==> src/rtl/cache_exerciser_if.sv <==
`default_nettype none
// ============================================================================
// Module   : cache_exerciser_if
// Brief    : Front-side cache request/response bundle (CPU side of Cache).
// Revision : 1.0
// ============================================================================
interface cache_exerciser_if;
  logic        enable;
  logic [31:0] address;
  logic [3:0]  write_enable;
  logic [31:0] data_in;
  logic [31:0] data_out;
  logic        data_out_ready;
  logic        busy;

  modport master (
    output enable, address, write_enable, data_in,
    input  data_out, data_out_ready, busy
  );

  modport slave (
    input  enable, address, write_enable, data_in,
    output data_out, data_out_ready, busy
  );
endinterface
`default_nettype wire

==> src/rtl/cache_exerciser.sv <==
`default_nettype none
// ============================================================================
// Module   : cache_exerciser
// Brief    : Write / half-word overwrite / read-back traffic initiator for Cache.
// Revision : 1.0
// ============================================================================
module cache_exerciser #(
  parameter logic [31:0] StartAddress  = 32'h0,
  parameter int unsigned WordCount     = 32,
  parameter logic [31:0] Seed          = 32'h1234_5678,
  parameter int unsigned TimeoutCycles = 4096
) (
  input  wire logic         clk,
  input  wire logic         rst_n,
  input  wire logic         start,
  cache_exerciser_if.master cache,
  output logic              running,
  output logic              done,
  output logic              pass,
  output logic              timeout,
  output logic [15:0]       error_count,
  output logic [31:0]       first_error_address
);

  localparam logic [31:0] c_seed         = (Seed == 32'h0) ? 32'h1 : Seed;
  localparam logic [31:0] c_last_idx     = 32'(WordCount - 1);
  localparam logic [31:0] c_word_count   = 32'(WordCount);
  localparam logic [31:0] c_timeout_last = 32'(TimeoutCycles - 1);

  localparam logic [2:0] c_st_idle     = 3'd0;
  localparam logic [2:0] c_st_wr_issue = 3'd1;
  localparam logic [2:0] c_st_wr_wait  = 3'd2;
  localparam logic [2:0] c_st_hw_issue = 3'd3;
  localparam logic [2:0] c_st_hw_wait  = 3'd4;
  localparam logic [2:0] c_st_rd_issue = 3'd5;
  localparam logic [2:0] c_st_rd_wait  = 3'd6;
  localparam logic [2:0] c_st_done     = 3'd7;

  function automatic logic [31:0] lfsr_next(input logic [31:0] v);
    return {v[30:0], v[31] ^ v[21] ^ v[1] ^ v[0]};
  endfunction

  logic [2:0]  r_state;
  logic [31:0] r_idx;
  logic [31:0] r_lfsr;
  logic [31:0] r_wait_cnt;
  logic [31:0] r_addr;
  logic [31:0] r_data;
  logic        r_running;
  logic        r_done;
  logic        r_pass;
  logic        r_timeout;
  logic [15:0] r_err;
  logic [31:0] r_first;

  logic        w_complete;
  logic [2:0]  w_nxt_state;
  logic [31:0] w_nxt_idx;
  logic [31:0] w_nxt_lfsr;
  logic [31:0] w_nxt_addr;
  logic [31:0] w_nxt_data;
  logic [31:0] w_expect;
  logic        w_mismatch;
  logic [15:0] w_err_nxt;

  // Successor of each WAIT state; the half-word pass walks odd words only.
  always_comb begin
    w_complete  = 1'b0;
    w_nxt_state = r_state;
    w_nxt_idx   = r_idx;
    w_nxt_lfsr  = r_lfsr;
    case (r_state)
      c_st_wr_wait: begin
        w_complete = !cache.busy;
        if (r_idx != c_last_idx) begin
          w_nxt_state = c_st_wr_issue;
          w_nxt_idx   = r_idx + 32'd1;
          w_nxt_lfsr  = lfsr_next(r_lfsr);
        end else if (c_word_count > 32'd1) begin
          w_nxt_state = c_st_hw_issue;
          w_nxt_idx   = 32'd1;
          w_nxt_lfsr  = lfsr_next(c_seed);
        end else begin
          w_nxt_state = c_st_rd_issue;
          w_nxt_idx   = 32'd0;
          w_nxt_lfsr  = c_seed;
        end
      end
      c_st_hw_wait: begin
        w_complete = !cache.busy;
        if (r_idx + 32'd2 < c_word_count) begin
          w_nxt_state = c_st_hw_issue;
          w_nxt_idx   = r_idx + 32'd2;
          w_nxt_lfsr  = lfsr_next(lfsr_next(r_lfsr));
        end else begin
          w_nxt_state = c_st_rd_issue;
          w_nxt_idx   = 32'd0;
          w_nxt_lfsr  = c_seed;
        end
      end
      c_st_rd_wait: begin
        w_complete = cache.data_out_ready;
        if (r_idx != c_last_idx) begin
          w_nxt_state = c_st_rd_issue;
          w_nxt_idx   = r_idx + 32'd1;
          w_nxt_lfsr  = lfsr_next(r_lfsr);
        end else begin
          w_nxt_state = c_st_done;
        end
      end
      default: ;
    endcase
  end

  assign w_nxt_addr = StartAddress + (w_nxt_idx << 2);
  assign w_nxt_data = (w_nxt_state == c_st_hw_issue) ? {16'h0, ~w_nxt_lfsr[15:0]} : w_nxt_lfsr;
  assign w_expect   = r_idx[0] ? {r_lfsr[31:16], ~r_lfsr[15:0]} : r_lfsr;
  assign w_mismatch = (r_state == c_st_rd_wait) && cache.data_out_ready
                      && (cache.data_out != w_expect);
  assign w_err_nxt  = (w_mismatch && (r_err != 16'hFFFF)) ? r_err + 16'd1 : r_err;

  always_ff @(posedge clk or negedge rst_n) begin
    if (!rst_n) begin
      r_state    <= c_st_idle;
      r_idx      <= 32'h0;
      r_lfsr     <= 32'h0;
      r_wait_cnt <= 32'h0;
      r_addr     <= 32'h0;
      r_data     <= 32'h0;
      r_running  <= 1'b0;
      r_done     <= 1'b0;
      r_pass     <= 1'b0;
      r_timeout  <= 1'b0;
      r_err      <= 16'h0;
      r_first    <= 32'h0;
    end else begin
      case (r_state)
        c_st_idle, c_st_done: begin
          r_state <= c_st_idle;
          if (start) begin
            r_done    <= 1'b0;
            r_pass    <= 1'b0;
            r_timeout <= 1'b0;
            r_err     <= 16'h0;
            r_first   <= 32'h0;
            r_running <= 1'b1;
            r_idx     <= 32'h0;
            r_lfsr    <= c_seed;
            r_addr    <= StartAddress;
            r_data    <= c_seed;
            r_state   <= c_st_wr_issue;
          end
        end
        c_st_wr_issue, c_st_hw_issue, c_st_rd_issue: begin
          if (!cache.busy) begin
            r_wait_cnt <= 32'h0;
            case (r_state)
              c_st_wr_issue: r_state <= c_st_wr_wait;
              c_st_hw_issue: r_state <= c_st_hw_wait;
              default:       r_state <= c_st_rd_wait;
            endcase
          end
        end
        c_st_wr_wait, c_st_hw_wait, c_st_rd_wait: begin
          if (w_complete) begin
            r_err <= w_err_nxt;
            if (w_mismatch && (r_err == 16'h0)) begin
              r_first <= r_addr;
            end
            r_state <= w_nxt_state;
            r_idx   <= w_nxt_idx;
            r_lfsr  <= w_nxt_lfsr;
            r_addr  <= w_nxt_addr;
            if ((w_nxt_state == c_st_wr_issue) || (w_nxt_state == c_st_hw_issue)) begin
              r_data <= w_nxt_data;
            end
            if (w_nxt_state == c_st_done) begin
              r_running <= 1'b0;
              r_done    <= 1'b1;
              r_pass    <= (w_err_nxt == 16'h0);
            end
          end else if (r_wait_cnt == c_timeout_last) begin
            r_timeout <= 1'b1;
            r_done    <= 1'b1;
            r_pass    <= 1'b0;
            r_running <= 1'b0;
            r_state   <= c_st_done;
          end else begin
            r_wait_cnt <= r_wait_cnt + 32'd1;
          end
        end
        default: r_state <= c_st_idle;
      endcase
    end
  end

  // Strobes are qualified by busy so a request is presented only in its accept cycle.
  always_comb begin
    cache.write_enable = 4'b0000;
    if (!cache.busy) begin
      if (r_state == c_st_wr_issue) begin
        cache.write_enable = 4'b1111;
      end else if (r_state == c_st_hw_issue) begin
        cache.write_enable = 4'b0011;
      end
    end
  end

  assign cache.enable        = r_running;
  assign cache.address       = r_addr;
  assign cache.data_in       = r_data;
  assign running             = r_running;
  assign done                = r_done;
  assign pass                = r_pass;
  assign timeout             = r_timeout;
  assign error_count         = r_err;
  assign first_error_address = r_first;

endmodule
`default_nettype wire

==> src/flat_wrapper.sv <==
// flat-port wrapper written by rule: the top's interface ports become plain ports
module cache_exerciser_flat 
#(
  parameter logic [31:0] StartAddress  = 32'h0,
  parameter int unsigned WordCount     = 32,
  parameter logic [31:0] Seed          = 32'h1234_5678,
  parameter int unsigned TimeoutCycles = 4096
)
  (clk, rst_n, start, running, done, pass, timeout, error_count, first_error_address, cache_enable, cache_address, cache_write_enable, cache_data_in, cache_data_out, cache_data_out_ready, cache_busy);
  cache_exerciser_if cache_i ();
  input  wire logic clk;
  input  wire logic rst_n;
  input  wire logic start;
  output logic running;
  output logic done;
  output logic pass;
  output logic timeout;
  output logic [15:0] error_count;
  output logic [31:0] first_error_address;
  output wire logic [$bits(cache_i.enable)-1:0] cache_enable;
  output wire logic [$bits(cache_i.address)-1:0] cache_address;
  output wire logic [$bits(cache_i.write_enable)-1:0] cache_write_enable;
  output wire logic [$bits(cache_i.data_in)-1:0] cache_data_in;
  input wire logic [$bits(cache_i.data_out)-1:0] cache_data_out;
  input wire logic [$bits(cache_i.data_out_ready)-1:0] cache_data_out_ready;
  input wire logic [$bits(cache_i.busy)-1:0] cache_busy;
  assign cache_enable = cache_i.enable;
  assign cache_address = cache_i.address;
  assign cache_write_enable = cache_i.write_enable;
  assign cache_data_in = cache_i.data_in;
  assign cache_i.data_out = cache_data_out;
  assign cache_i.data_out_ready = cache_data_out_ready;
  assign cache_i.busy = cache_busy;
  cache_exerciser #(.StartAddress(StartAddress), .WordCount(WordCount), .Seed(Seed), .TimeoutCycles(TimeoutCycles)) u_core (.clk(clk), .rst_n(rst_n), .start(start), .cache(cache_i), .running(running), .done(done), .pass(pass), .timeout(timeout), .error_count(error_count), .first_error_address(first_error_address));
endmodule
==> config.mk <==
export PLATFORM = asap7
export DESIGN_NAME = cache_exerciser_flat
export DESIGN_NICKNAME = d
export VERILOG_FILES = /design/src/rtl/cache_exerciser_if.sv /design/src/rtl/cache_exerciser.sv /design/src/flat_wrapper.sv
export SDC_FILE = /design/constraint.sdc
export NUM_CORES = 1
export LEC_CHECK = 0
export ABC_AREA = 1
export CORE_ASPECT_RATIO = 2
export CORE_MARGIN = 1
export CORE_UTILIZATION = 31
export CORNER = TC
export DETAILED_ROUTE_END_ITERATION = 10
export DONT_BUFFER_PORTS = 1
export HOLD_SLACK_MARGIN = 5.0
export PLACE_DENSITY = 0.54
export SETUP_SLACK_MARGIN = 30.0
export SLEW_MARGIN = 20
export SYNTH_ARGS = -nofsm -noshare
export SYNTH_HDL_FRONTEND = slang
export SYNTH_SLANG_ARGS = --single-unit
==> constraint.sdc <==
# times in ps, capacitances in fF
create_clock -name clk -period 439 [get_ports clk]
set_input_delay 109.75 -clock clk [delete_from_list [all_inputs] [get_ports clk]]
set_output_delay 109.75 -clock clk [all_outputs]
set_load 2 [all_outputs]
After elaboration in Yosys (flattened, before gate mapping) --
Cells that the tools add are included.
Cells by class: bitwise gates (word level) 8, $add $sub $neg 4, equality and inequality tests 26, reduce and logical (&&, ||, !) cells 23, $lt $le $gt $ge 1, muxes and demuxes 61
Operators by type and width (number):
- 2-to-1 mux 32 bit | 19
- one-hot mux 32 bit (2 select lines) | 6
- one-hot mux 32 bit (3 select lines) | 2
- adder 32 x 1 -> 32 bit, second input constant | 2
- 2-to-1 mux 16 bit | 4
- adder 32 x 2 -> 32 bit, second input constant | 1
- equality test 32 x 12 -> 1 bit, second input constant | 1
- logical NOT 16 bit | 2
- < comparator 32 x 6 -> 1 bit, second input constant | 1
- inequality test 32 bit | 1
- inequality test 32 x 5 -> 1 bit, second input constant | 1
- NOT 16 bit | 2
- one-hot mux 16 bit (2 select lines) | 1
- AND reduction 4 bit | 5
- one-hot mux 3 bit (3 select lines) | 2
- adder 16 x 1 -> 16 bit, second input constant | 1
- inequality test 16 bit, second input constant | 1
- equality test 3 bit, second input constant | 5
- 2-to-1 mux 1 bit | 12
- 2-to-1 mux 3 bit | 4
- one-hot mux 1 bit (2 select lines) | 5
- equality test 3 x 2 -> 1 bit, second input constant | 3
- 2-to-1 mux 4 bit | 2
- inequality test 2 x 1 -> 1 bit, second input constant | 4
- other kinds (19) | 36
Storage, ports and cells: input bits 37, output and inout port bits 121, word-level logic and storage cells 136, register bits 215

Logic depth before layout (Yosys ltp) --
depth in word-level cells 11, mapped depth 19, depth with buffers taken out 17

Least setup slack after synthesis --
No wires, ideal clock.
kind register to register, from register u_core.r_idx[2], to register u_core.r_done, in the netlist u_core.done, required time 411.6 ps, data arrival time 443.7 ps, stages on the path, launching flop included 17, path slack -32.1 ps, path through DFFASRHQNx1 NOR2x2 NAND2x2 NOR2x2 NAND2x2 INVx4 NAND2x2 NAND2x1 NAND2x1 NOR3x1 NAND2x1 NOR2x2 AOI21x1 INVx2 AOI21x1 NAND2x1 OAI21x1
On the way: longest elaborated chain between the ends 7
Ends and longest elaborated chain:
- start: declaration | line cache_exerciser.sv:44 | logic [31:0] r_idx;
- start signal: assignment | line cache_exerciser.sv:171 | r_idx <= w_nxt_idx;
- adder 32 x 2 -> 32 bit | line cache_exerciser.sv:91 | if (r_idx + 32'd2 < c_word_count) begin
- < comparator 32 x 6 -> 1 bit | line cache_exerciser.sv:91
- 2-to-1 mux 3 bit | line cache_exerciser.sv:91
- one-hot mux 3 bit (3 select lines) * | line cache_exerciser.sv:72 | case (r_state)
- equality test 3 bit * | line cache_exerciser.sv:177 | if (w_nxt_state == c_st_done) begin
- inequality test 3 bit (no source line) *
- AND reduction 4 bit (no source line) *
- end signal: assignment | line cache_exerciser.sv:131 | r_done <= 1'b0;
- end signal: assignment | line cache_exerciser.sv:179 | r_done <= 1'b1;
- end signal: assignment | line cache_exerciser.sv:184 | r_done <= 1'b1;
- end: declaration | line cache_exerciser.sv:50 | logic r_done;
Mark *: on every way between the ends. The rest lies on a longest branch, timed or not. A chain may end at the register's enable or synchronous reset.

Final worst setup path --
from register u_core.r_idx[16], to register u_core.r_data[26], in the netlist u_core.cache.data_in[26]
On the way: longest elaborated chain between the ends 9
Ends and longest elaborated chain:
- adder 32 x 2 -> 32 bit | line cache_exerciser.sv:91
- < comparator 32 x 6 -> 1 bit | line cache_exerciser.sv:91
- 2-to-1 mux 3 bit | line cache_exerciser.sv:91
- one-hot mux 3 bit (3 select lines) | line cache_exerciser.sv:72
- equality test 3 x 2 -> 1 bit | line cache_exerciser.sv:116, cache_exerciser.sv:174
- 2-to-1 mux 32 bit | line cache_exerciser.sv:116 | assign w_nxt_data = (w_nxt_state == c_st_hw_issue) ? {16'h0, ~w_nxt_lfsr[15:0]} : w_nxt_lfsr;
- 2-to-1 mux 32 bit | line cache_exerciser.sv:174 | if ((w_nxt_state == c_st_wr_issue) || (w_nxt_state == c_st_hw_issue)) begin
- 2-to-1 mux 32 bit | line cache_exerciser.sv:165 | if (w_complete) begin
- one-hot mux 32 bit (2 select lines) | line cache_exerciser.sv:137 | case (r_state)
- end signal: assignment | line cache_exerciser.sv:150 | r_data <= c_seed;
- end signal: assignment | line cache_exerciser.sv:175 | r_data <= w_nxt_data;
- end: declaration | line cache_exerciser.sv:48 | logic [31:0] r_data;
Several ways; a longest one is shown, not always the timed one. The select of a mux whose other input is x is not followed.

==> out/qor.yml <==
route:
  drc: 0
  wire_per_inst_um: 2.40
  viasPerCell: 6.94
  first_pass_iters: 4
  m2Wirelength_mm: 2.13
  via_count: 14800
  drt_iter0_drc: 296
  wl_m4_um: 541
  routed_wl_mm: 5.11
  top_layer_used: "M5"
  ant_nets: 0
  wl_m3_mm: 2.36
cts:
  cts_tree: "built"
  root_buffer: "BUFx8"
  cts_max_level: 4
  numCtsBuffers: 17
  cts.sinks: 181
  clkLatencyLatePin_ps: 89
  path_clk_slew_ps: 14
  cts_buffer_depth: 2
die:
  io_pins: 158
  die_h_um: 37.7
  die_w_um: 19.9
  start_util: 0.312
  die_area_um2: 749
  core_area_um2: 635
  num_rows: 132
run:
  drv_cap: 0
synthesis:
  synth_top_area_frac: 0.347
  syn_inst: 1585
  yosysMostFrequentCell: "INVx1"
  synthTopCellsByCount: "226 x INVx1, 181 x DFFASRHQNx1, 178 x NAND2x1, 169 x NOR2x1, 128 x AO21x1"
  syn_avg_cell_area_um2: 0.125
  yosysWarnings: 1
  async_flop_share: 1.00
  ys.flop_type: "DFFASRHQNx1"
  ys_seq_area_frac: 0.347
  netlist_area_um2: 198
  ys_ff_latch: 181
  synth_top_area_cell: "DFFASRHQNx1"
  yosys-top-cells-area: "DFFASRHQNx1 35%, NAND2x1 7.9%, NOR2x1 7.5%"
  yosysUniqueCellTypes: 42
final_layout:
  area_growth_pct: 17.0
  diodes: 0
  drive_gt1_frac: 0.250
  fillers: 3165
  final_core_util: 0.364
  finish.instance_area_um2: 231
  final_nets: 1888
global_routing:
  grt_pass1_wl_mm: 7.55
  track_usage: 0.0823
  overflow: 0
  grt_max_degree: 161
  grt_pass1_vias: 12900
status:
  violations: "negative setup slack"
  outcome: "finished, violations left"
power:
  leakage_nw: 190
  power_density_mw_per_mm2: 12900
  ir_drop_v: 0.00669
sta:
  final.period_utilization: 1.03
  setup_ws_ps: -12.7
  worst_clock_skew_ps: 15.6
  setup_viol: 40
  rsz0062_at_grt: "yes"
  hold_viol: 0
  slew_viol_final: 0
  fmax_mhz: 2210
  min_period_ps: 452
  slew_headroom: 0.449
  worstMarginPinSlew_ps: 176
  holdWs_ps: 10.8
placed_design:
  dpl_cell_area_um2: 220
  portBuffers: 0
  place_hpwl_mm: 3.95
  dp_slack_ps: -10.8
  globalplace.congestion: 0.600
worst_setup_path:
  cp_max_fo: 8
  required_ps: 496
  crit_type: "flop to flop"
  crit_arrival_ps: 509
  startpoint_type: "flop"
  cp-end-kind: "flop"
min_path:
  min_path_type: "input port to asynchronous set/reset pin"
final cells by class:
cell class	count	area, um2	share of cell area
Clock inverter	6	0.510	0.00221
Inverter	230	10.4	0.0449
Tap cell	264	7.70	0.0333
Tie cell	185	8.09	0.0350
Multi-Input combinational cell	1047	111	0.480
Timing Repair Buffer	189	18.5	0.0801
Clock buffer	25	6.43	0.0278
Sequential cell	181	68.6	0.296
per-stage QoR:
| step | setup TNS, ps | power [mW] | cells |
|---|---|---|---|
| 2_1_floorplan | -650 | 2.11 | 1768 |
| 3_3_place_gp | -54.8 | 2.40 | 2070 |
| 3_5_place_dp | -129 | 2.40 | 2070 |
| 4_1_cts | -43.9 | 2.99 | 2121 |
| 5_1_grt | -944 | 3.11 | 2127 |
| 6_report | -297 | 2.99 | 2127 |
kinds of logic after synthesis:
family,count (synthesis),share of synthesized area
flip-flops,181,0.347
XOR/XNOR,81,0.0657
AO/OA/AOI/OAI,368,0.204
buffers and inverters,355,0.101
other,2,0.000442
AND/OR/NAND/NOR,598,0.282
flip-flops by register name (all words and copies together) (netlist names):
register / flops
u_core.r_idx: 32
u_core.r_wait_cnt: 32
u_core.r_lfsr: 32
u_core.done: 1
u_core.cache.enable: 1
u_core.timeout: 1
u_core.cache.data_in: 32
u_core.pass: 1
u_core.first_error_address: 30
u_core.r_state: 3
u_core.error_count: 16
placed cells by master (no fill, tap or decap), types with 8 or more instances in the layout:
cell,netlist,layout
NOR2x1,169,162
BUFx3,7,159
OAI21x1,65,65
OR4x1,11,11
OAI22x1,10,10
AO21x1,128,127
NOR2x2,5,12
AO32x1,15,15
BUFx16f,0,16
AND2x4,1,8
XOR2x2,59,59
AND5x1,10,10
AND2x2,52,44
XNOR2x2,21,21
TIEHIx1,1,181
INVx2,3,8
AOI22x1,18,18
AOI211x1,8,8
NAND2x1,178,162
OA211x2,13,13
BUFx6f,4,22
OA21x2,38,38
OR3x1,17,17
OR2x2,9,9
AND3x1,85,82
NAND2x2,5,21
AND4x1,29,29
INVx1,226,218
NOR3x1,8,8
NAND3x1,17,17
DFFASRHQNx1,181,181
AOI21x1,63,63
path summary, 6_finish.rpt:
| path | startpoint | to | slack, ps | cells past startpoint |
|---|---|---|---|---|
| setup / recovery | u_core.r_idx[16]$_DFFE_PN0P_ | u_core.cache.data_in[26]$_DFFE_PN0P_ | -13 | 17 |
| hold / removal | rst_n | u_core.r_idx[4]$_DFFE_PN0P_ | 11 | 0 |
| setup reg to reg | u_core.r_idx[16]$_DFFE_PN0P_ | u_core.cache.data_in[26]$_DFFE_PN0P_ | -13 | 17 |
| hold reg to reg | u_core.r_wait_cnt[0]$_DFFE_PN0P_ | u_core.r_wait_cnt[0]$_DFFE_PN0P_ | 65 | 1 |
| max in group asynchronous | rst_n | u_core.cache.data_in[25]$_DFFE_PN0P_ | 302 | 1 |
| min in group clk | start | u_core.cache.enable$_DFFE_PN0P_ | 51 | 2 |
worst max-delay path: stages (launching register included):
cell,delay (ps)
DFFASRHQNx1,73
NOR2x1,30
NAND2x1,25
NOR2x1,24
NAND2x1,21
OR2x2,29
NOR2x1,13
NOR2x1,17
NOR2x1,18
INVx1,13
NOR2x1,13
NAND2x1,20
OAI21x1,15
OAI21x1,28
BUFx6f,31
BUFx12f,24
NAND2x2,9
NAND2x1,12
repair_timing:
item                                    4_1_cts  5_1_grt
endpoints found under the setup margin       82       78
hold buffers                                  1        1
resized for setup                            32        8
pin swaps                                    33        1
gates cloned                                  1        0
hold endpoints to repair                     22       30
setup buffers                                18        4
report_power, final:
part	switching, mW	internal (mW)
sequential	0.0997	0.508
combinational	1.11	0.753
clock	0.210	0.310
total	1.42	1.57
metal layers:
layer,track usage,up-vias
M7,0,-
M6,0,0
M5,0.0160,0
M4,0.0332,89
M3,0.154,804
M2,0.203,8406
M1,-,5454
No activity file was read; power rests on OpenSTA's default activity.
